--- config.mk ---
export PLATFORM = asap7
export DESIGN_NAME = poly_voice_allocator
export DESIGN_NICKNAME = d
export VERILOG_FILES = /design/src/rtl/poly_voice_allocator.sv
export SDC_FILE = /design/constraint.sdc
export NUM_CORES = 1
export LEC_CHECK = 0
export BUFFER_PORTS_ARGS = -buffer_cell BUFx4_ASAP7_75t_R
export CORE_UTILIZATION = 60
export CORNER = WC
export DETAILED_ROUTE_END_ITERATION = 10
export PLACE_DENSITY = 0.89
export SLEW_MARGIN = 10
export SYNTH_ARGS = -nofsm -noshare
export SYNTH_HDL_FRONTEND = slang
export SYNTH_SLANG_ARGS = --single-unit
--- constraint.sdc ---
# times in ps, capacitances in fF
create_clock -name clk100 -period 2070 [get_ports clk100]
set_input_delay 207 -clock clk100 [delete_from_list [all_inputs] [get_ports clk100]]
set_output_delay 207 -clock clk100 [all_outputs]
set_load 0.5 [all_outputs]
--- src/rtl/poly_voice_allocator.sv ---
// Polyphonic voice allocator: parses the MIDI byte stream into note events,
// then assigns notes to NUM_VOICES voices with retrigger, oldest-voice
// stealing (or dropping), note-off matching and all-notes-off.
//
// Parser states
//   state    | meaning
//   P_IDLE   | no running status; data bytes are ignored
//   P_DATA1  | running status held, waiting for first data byte
//   P_DATA2  | first data byte held, waiting for second data byte
module poly_voice_allocator #(
   parameter int NUM_VOICES   = 4,
   parameter int MIDI_CHANNEL = 0,
   parameter int OMNI         = 0,
   parameter int STEAL_MODE   = 1
) (
   input  logic                            clk100,
   input  logic                            rst_n,
   input  logic [7:0]                      midi_data,
   input  logic                            midi_valid,
   output logic [NUM_VOICES-1:0]           voice_gate,
   output logic [7*NUM_VOICES-1:0]         voice_note,
   output logic [7*NUM_VOICES-1:0]         voice_vel,
   output logic [NUM_VOICES-1:0]           voice_trig,
   output logic                            steal_pulse,
   output logic                            drop_pulse,
   output logic [$clog2(NUM_VOICES+1)-1:0] active_count
);

   localparam int CW = $clog2(NUM_VOICES+1);
   localparam int RW = $clog2(NUM_VOICES);
   localparam logic [3:0]    CHAN   = 4'(MIDI_CHANNEL);
   localparam logic [RW-1:0] OLDEST = RW'(NUM_VOICES-1);

   typedef enum logic [1:0] {P_IDLE, P_DATA1, P_DATA2} pstate_t;
   typedef enum logic [1:0] {EV_NONE, EV_ON, EV_OFF, EV_ALLOFF} ev_t;

   pstate_t    pstate_q;
   logic [7:0] status_q;
   logic [6:0] data1_q;
   ev_t        ev_q;
   ev_t        ev_dec;
   logic [6:0] ev_note_q;
   logic [6:0] ev_vel_q;
   logic       ch_ok;

   logic [NUM_VOICES-1:0]           gate_q, gate_d;
   logic [NUM_VOICES-1:0][6:0]      note_q, note_d;
   logic [NUM_VOICES-1:0][6:0]      vel_q, vel_d;
   logic [NUM_VOICES-1:0][RW-1:0]   rank_q, rank_d;
   logic [NUM_VOICES-1:0]           trig_q, trig_d;
   logic                            steal_q, steal_d;
   logic                            drop_q, drop_d;
   logic [CW-1:0]                   cnt_q, cnt_d;

   logic          hit, free, go;
   logic [RW-1:0] hit_idx, free_idx, old_idx, v_idx;

   // Classify the message completed by the current (second) data byte.
   always_comb begin
      ev_dec = EV_NONE;
      ch_ok  = (OMNI != 0) || (status_q[3:0] == CHAN);
      if (ch_ok) begin
         case (status_q[7:4])
            4'h8:    ev_dec = EV_OFF;
            4'h9:    ev_dec = (midi_data[6:0] != 7'd0) ? EV_ON : EV_OFF;
            4'hB: begin
               if (data1_q == 7'd120 || data1_q == 7'd123) ev_dec = EV_ALLOFF;
            end
            default: ev_dec = EV_NONE;
         endcase
      end
   end

   // Byte parser with running status; emits a one-cycle registered event.
   always_ff @(posedge clk100 or negedge rst_n) begin
      if (!rst_n) begin
         pstate_q  <= P_IDLE;
         status_q  <= 8'h00;
         data1_q   <= 7'd0;
         ev_q      <= EV_NONE;
         ev_note_q <= 7'd0;
         ev_vel_q  <= 7'd0;
      end else begin
         ev_q <= EV_NONE;
         if (midi_valid) begin
            if (midi_data[7]) begin
               // Realtime bytes (F8-FF) fall through untouched.
               if (midi_data < 8'hF0) begin
                  status_q <= midi_data;
                  pstate_q <= P_DATA1;
               end else if (midi_data < 8'hF8) begin
                  status_q <= 8'h00;
                  pstate_q <= P_IDLE;
               end
            end else begin
               case (pstate_q)
                  P_DATA1: begin
                     data1_q  <= midi_data[6:0];
                     pstate_q <= P_DATA2;
                  end
                  P_DATA2: begin
                     ev_q      <= ev_dec;
                     ev_note_q <= data1_q;
                     ev_vel_q  <= midi_data[6:0];
                     pstate_q  <= P_DATA1;
                  end
                  default: pstate_q <= P_IDLE;
               endcase
            end
         end
      end
   end

   // Locate a voice already holding the note, the lowest free voice and the oldest voice.
   always_comb begin
      hit      = 1'b0;
      hit_idx  = '0;
      free     = 1'b0;
      free_idx = '0;
      old_idx  = '0;
      for (int i = NUM_VOICES-1; i >= 0; i--) begin
         if (gate_q[i] && note_q[i] == ev_note_q) begin
            hit     = 1'b1;
            hit_idx = RW'(i);
         end
         if (!gate_q[i]) begin
            free     = 1'b1;
            free_idx = RW'(i);
         end
         if (rank_q[i] == OLDEST) old_idx = RW'(i);
      end
   end

   // Apply the pending event to the voice table.
   always_comb begin
      gate_d  = gate_q;
      note_d  = note_q;
      vel_d   = vel_q;
      rank_d  = rank_q;
      trig_d  = '0;
      steal_d = 1'b0;
      drop_d  = 1'b0;
      go      = 1'b0;
      v_idx   = '0;
      case (ev_q)
         EV_ON: begin
            if (hit) begin
               go    = 1'b1;
               v_idx = hit_idx;
            end else if (free) begin
               go    = 1'b1;
               v_idx = free_idx;
            end else if (STEAL_MODE != 0) begin
               go      = 1'b1;
               v_idx   = old_idx;
               steal_d = 1'b1;
            end else begin
               drop_d = 1'b1;
            end
            if (go) begin
               gate_d[v_idx] = 1'b1;
               note_d[v_idx] = ev_note_q;
               vel_d[v_idx]  = ev_vel_q;
               trig_d[v_idx] = 1'b1;
               // Age everything younger than the chosen voice, then make it newest.
               for (int u = 0; u < NUM_VOICES; u++) begin
                  if (rank_q[u] < rank_q[v_idx]) rank_d[u] = rank_q[u] + RW'(1);
               end
               rank_d[v_idx] = '0;
            end
         end
         EV_OFF: begin
            for (int i = 0; i < NUM_VOICES; i++) begin
               if (gate_q[i] && note_q[i] == ev_note_q) gate_d[i] = 1'b0;
            end
         end
         EV_ALLOFF: gate_d = '0;
         default: ;
      endcase
   end

   // Population count of the next gate vector, registered alongside the gates.
   always_comb begin
      cnt_d = '0;
      for (int i = 0; i < NUM_VOICES; i++) cnt_d = cnt_d + CW'(gate_d[i]);
   end

   // Voice table and pulse registers.
   always_ff @(posedge clk100 or negedge rst_n) begin
      if (!rst_n) begin
         gate_q  <= '0;
         note_q  <= '0;
         vel_q   <= '0;
         trig_q  <= '0;
         steal_q <= 1'b0;
         drop_q  <= 1'b0;
         cnt_q   <= '0;
         for (int i = 0; i < NUM_VOICES; i++) rank_q[i] <= RW'(i);
      end else begin
         gate_q  <= gate_d;
         note_q  <= note_d;
         vel_q   <= vel_d;
         rank_q  <= rank_d;
         trig_q  <= trig_d;
         steal_q <= steal_d;
         drop_q  <= drop_d;
         cnt_q   <= cnt_d;
      end
   end

   assign voice_gate   = gate_q;
   assign voice_note   = note_q;
   assign voice_vel    = vel_q;
   assign voice_trig   = trig_q;
   assign steal_pulse  = steal_q;
   assign drop_pulse   = drop_q;
   assign active_count = cnt_q;

endmodule

==> results_tabular.tex <==
\begin{tabular}{lr}
\hline
Metric & Value \\
\hline
\multicolumn{2}{l}{\textbf{Run status}} \\
\quad Status & complete, no violations \\
\multicolumn{2}{l}{\textbf{CTS}} \\
\quad Clock tree from TritonCTS & built \\
\quad Number of clock buffers inserted by TritonCTS & 9 \\
\quad Htree depth & 3 \\
\quad Setup bufs post-CTS & 0 \\
\quad Clock buffer depth & 2 \\
\quad Number of sinks driven by the clock tree & 109 \\
\quad Worst-skew pair later-pin latency & 97 ps \\
\quad Cell chosen for the clock root & BUFx4\_ASAP7\_75t\_R \\
\quad Clock-pin slew reported for the worst setup and hold paths after clock tree synthesis & 42 ps \\
\quad Post-CTS Hold Buffers & 0 \\
\quad CTS resizes & 0 \\
\multicolumn{2}{l}{\textbf{Setup path}} \\
\quad CP max stage cell & DFFASRHQNx1\_ASAP7\_75t\_R \\
\quad Required arrival time at the worst endpoint & 2139 ps \\
\quad Critical Path Most Common Cell & AO21x1\_ASAP7\_75t\_R \\
\quad Minimum setup slack among reg-to-reg paths & 1175 ps \\
\quad Worst R2R Path Depth & 10 \\
\quad CP Class & reg2reg \\
\quad Worst reg2reg startpoint & ev\_note\_q[5] \\
\quad Destination of the worst register-to-register timing path & active\_count[2] \\
\quad Family with the most delay on the worst path & compound AO/OA/AOI/OAI gates \\
\quad Cells along the critical path & XNOR2x1, AND4x2, AO32x2, OR4x1, AO21x1, INVx2, AO21x1, FAx1, OR3x1, INVx1 \\
\quad WP buf/inv & 2 \\
\quad CP Launch Type & flip-flop \\
\quad Kind of end point of the critical path & flip-flop \\
\quad Stage delay of the slowest cell on the critical path & 162 ps \\
\quad Data arrival at the endpoint of the critical path & 964 ps \\
\quad Highest fanout seen on the critical path & 15 \\
\multicolumn{2}{l}{\textbf{Timing}} \\
\quad Part of the cycle the worst path needs & 43.2\% \\
\quad Final hold violations & 0 \\
\quad Slew @ Worst Pin & 265 ps \\
\quad Total negative slack for setup checks & 0 ps \\
\quad Clock skew & 7.06 ps \\
\quad Max-slew violation total from the final report & 0 \\
\quad Worst-case headroom to the max-slew limit & 17.1\% \\
\quad Final Critical Period & 895 ps \\
\quad Top achievable clock speed & 1.12 GHz \\
\quad Final Hold Slack & 85.1 ps \\
\quad Total of endpoints with negative setup slack in the final report & 0 \\
\quad Unrepaired setup endpoints after global routing & no \\
\quad Worst path setup slack after routing & 1175 ps \\
\multicolumn{2}{l}{\textbf{Die}} \\
\quad Area of the die & 187 um\^{}2 \\
\quad Number of primary I/O pins & 80 \\
\quad Width of the die & 13.7 um \\
\quad Core Rows & 42 \\
\quad Effective utilization at floorplan & 62.1\% \\
\quad Core area & 132 um\^{}2 \\
\quad Height of the chip & 13.7 um \\
\multicolumn{2}{l}{\textbf{Place}} \\
\quad Port Buffer Count & 78 \\
\quad Estimated wirelength of the detail-placed design & 1210 um \\
\quad Setup Slack @ Placement & 1194 ps \\
\quad Final GP Congestion & 0.576 \\
\multicolumn{2}{l}{\textbf{Logic synthesis}} \\
\quad Share of flip-flops with an asynchronous set or reset after synthesis & 100\% \\
\quad Commonest register cell after synthesis & DFFASRHQNx1\_ASAP7\_75t\_R \\
\quad Synth top area share & 50.5\% \\
\quad Leading area contributor after synthesis & DFFASRHQNx1\_ASAP7\_75t\_R \\
\quad Synthesized flop and latch total & 109 \\
\quad Register area share after synthesis & 50.5\% \\
\quad Number of distinct library cells after synthesis & 40 \\
\quad Ys Warns & 1 \\
\quad Synth cell count leaders & DFFASRHQNx1\_ASAP7\_75t\_R (109), INVx1\_ASAP7\_75t\_R (94), NAND2x1\_ASAP7\_75t\_R (61) \\
\quad Library cell with the highest instance count after synthesis & DFFASRHQNx1\_ASAP7\_75t\_R \\
\quad Gate count of the mapped netlist & 542 \\
\quad Mean cell area of the mapped netlist & 0.151 um\^{}2 \\
\quad Synth Cell Area & 81.8 um\^{}2 \\
\quad Synth area leaders & DFFASRHQNx1\_ASAP7\_75t\_R (51\%), OA21x2\_ASAP7\_75t\_R (7.1\%), NAND2x1\_ASAP7\_75t\_R (6.5\%), INVx1\_ASAP7\_75t\_R (5.0\%), XNOR2x2\_ASAP7\_75t\_R (4.3\%) \\
\multicolumn{2}{l}{\textbf{Route}} \\
\quad Vias after detailed routing & 5554 \\
\quad Post-detailed-route count of antenna-violating nets & 0 \\
\quad Final routed wire length divided by cell count & 1.99 um \\
\quad Remaining design rule violation count & 0 \\
\quad Drt first-iter violations & 155 \\
\quad Detailed Route WL & 1610 um \\
\quad Detail-routed via count per cell & 6.89 \\
\quad DRT Pass-1 Iters & 4 \\
\quad Routed length on M2 & 498 um \\
\quad M4 WL post-DR & 203 um \\
\quad WL M3 & 849 um \\
\multicolumn{2}{l}{\textbf{Global route}} \\
\quad Pin count of the biggest net entering global routing & 57 \\
\quad Vias in the first global route & 5316 \\
\quad Global-route wire length before repair & 2630 um \\
\quad Overall overflow remaining after global route & 0 \\
\quad Overall track demand over capacity in global routing & 11.2\% \\
\multicolumn{2}{l}{\textbf{Min path}} \\
\quad End of the worst hold path & voice\_vel[1] \\
\quad Hold Path Class & reg2reg \\
\quad Launch instance of the worst min-delay path & voice\_vel[1] \\
\quad Worst hold path cell count & 1 \\
\multicolumn{2}{l}{\textbf{Job}} \\
\quad Reported max-cap violation count & 0 \\
\multicolumn{2}{l}{\textbf{Power}} \\
\quad Maximum vdd ir drop & 0.000521 V \\
\quad Sw power & 31.9 uW \\
\quad Sequential cell fraction of total power & 52.3\% \\
\quad Relative contribution of combinational cells to total power & 21.4\% \\
\quad Portion of total power attributed to the clock network & 26.3\% \\
\quad Post-layout power & 92.5 uW \\
\quad Net switching fraction of the power & 34.5\% \\
\quad Cell leakage power & 1.18 uW \\
\quad Internal power & 59.4 uW \\
\quad Power Density & 957 nW/um\^{}2 \\
\multicolumn{2}{l}{\textbf{Layout}} \\
\quad Final nets & 731 \\
\quad Fraction of layout instances using a drive strength above 1 & 30.6\% \\
\quad Area Overhead vs Synth & 18.2\% \\
\quad Number of antenna cells inserted & 0 \\
\hline
\end{tabular}
[worst register-to-register path: stages, from the launching register on]
cell	delay [ps]
DFFASRHQNx1_ASAP7_75t_R	162
XNOR2x1_ASAP7_75t_R	60
AND4x2_ASAP7_75t_R	65
AO32x2_ASAP7_75t_R	60
OR4x1_ASAP7_75t_R	48
AO21x1_ASAP7_75t_R	120
INVx2_ASAP7_75t_R	85
AO21x1_ASAP7_75t_R	60
FAx1_ASAP7_75t_R	124
OR3x1_ASAP7_75t_R	67
INVx1_ASAP7_75t_R	15
[cell type report]
cell class	instances	area [um^2]
flip-flops and latches	109	41.3
fillers	631	35.0
multi-input cells	308	33.4
repair buffers	84	8.91
tie cells	110	4.81
inverters	97	4.29
well taps	84	2.45
clock buffers	13	1.44
clock inverters	1	0.0729
[how the worst max path moves through the flow]
stage,from,end,slack [ps],cells past startpoint
after floorplan,ev_note_q[3],active_count[2],1357,12
after global placement,ev_note_q[0],active_count[2],1211,10
after detailed placement,ev_note_q[4],active_count[2],1194,10
after CTS,ev_note_q[6],active_count[2],1181,10
after global routing,ev_note_q[1],active_count[2],1149,10
final,ev_note_q[5],active_count[2],1175,10
[cells by family after synthesis]
logic type,count (synthesis),synth area share (%)
AOI/OAI and AO/OA,141,19.5
xor gates and xnor gates,30,6.01
adders and majority gates,1,0.250
buffers and inverters,123,8.55
DFF,109,50.5
other,2,0.107
and+or+nand+nor,136,15.1
[layer usage]
layer | track usage [%] | share of wire, %
M2 | 24.8 | 31
M3 | 23.7 | 53
M4 | 3.33 | 13
M5 | 2.84 | 3.4
M6 | 0 | 0
M7 | 0 | 0
[registers in the layout (all words and copies together), names as in the netlist]
register / count
ev_q: 2
voice_trig: 4
steal_pulse: 1
ev_vel_q: 7
voice_gate: 4
active_count: 3
status_q: 8
ev_note_q: 7
data1_q: 7
rank_q: 8
pstate_q: 2
voice_note: 28
voice_vel: 28
[placed cells by master (no fill, tap or decap), types with 2 or more instances in the layout]
cell type	netlist	routed
XNOR2x2_ASAP7_75t_R	22	22
BUFx2_ASAP7_75t_R	18	5
AO32x1_ASAP7_75t_R	3	3
AO22x1_ASAP7_75t_R	8	8
AND4x1_ASAP7_75t_R	8	8
NAND2x1_ASAP7_75t_R	61	61
AND4x2_ASAP7_75t_R	4	4
AOI22x1_ASAP7_75t_R	2	2
TIEHIx1_ASAP7_75t_R	1	109
OR4x1_ASAP7_75t_R	8	8
AO21x1_ASAP7_75t_R	19	19
AOI211x1_ASAP7_75t_R	2	2
AOI221x1_ASAP7_75t_R	3	3
INVx1_ASAP7_75t_R	94	94
OA21x2_ASAP7_75t_R	57	57
BUFx4_ASAP7_75t_R	0	87
INVx2_ASAP7_75t_R	3	3
OAI21x1_ASAP7_75t_R	6	6
DFFASRHQNx1_ASAP7_75t_R	109	109
BUFx16f_ASAP7_75t_R	0	2
NOR2x1_ASAP7_75t_R	10	10
AND2x2_ASAP7_75t_R	19	19
OA211x2_ASAP7_75t_R	8	8
AOI21x1_ASAP7_75t_R	26	26
AND3x1_ASAP7_75t_R	11	11
OR3x1_ASAP7_75t_R	9	9
XNOR2x1_ASAP7_75t_R	7	7
OAI22x1_ASAP7_75t_R	2	2
OR2x2_ASAP7_75t_R	3	3
[power groups by stage]
stage	sequential [uW]	clock, uW	combinational (uW)
after global placement	49.1	0	18.7
after global routing	48.9	25.8	20.7
after CTS	48.3	24.5	19.3
final	48.4	24.3	19.8
after detailed placement	49.3	0	19.3
after floorplan	43.6	0	24.0
[metrics by stage]
| step | instances | util, % | area (um^2) |
|---|---|---|---|
| 6_report | 806 | 73.4 | 96.7 |
| 5_1_grt | 806 | 73.4 | 96.7 |
| 4_1_cts | 804 | 73.0 | 96.1 |
| 3_5_place_dp | 790 | 71.8 | 94.5 |
| 3_3_place_gp | 790 | 71.8 | 94.5 |
| 2_1_floorplan | 650 | - | 86.5 |
(Power assumes the default switching activity.)
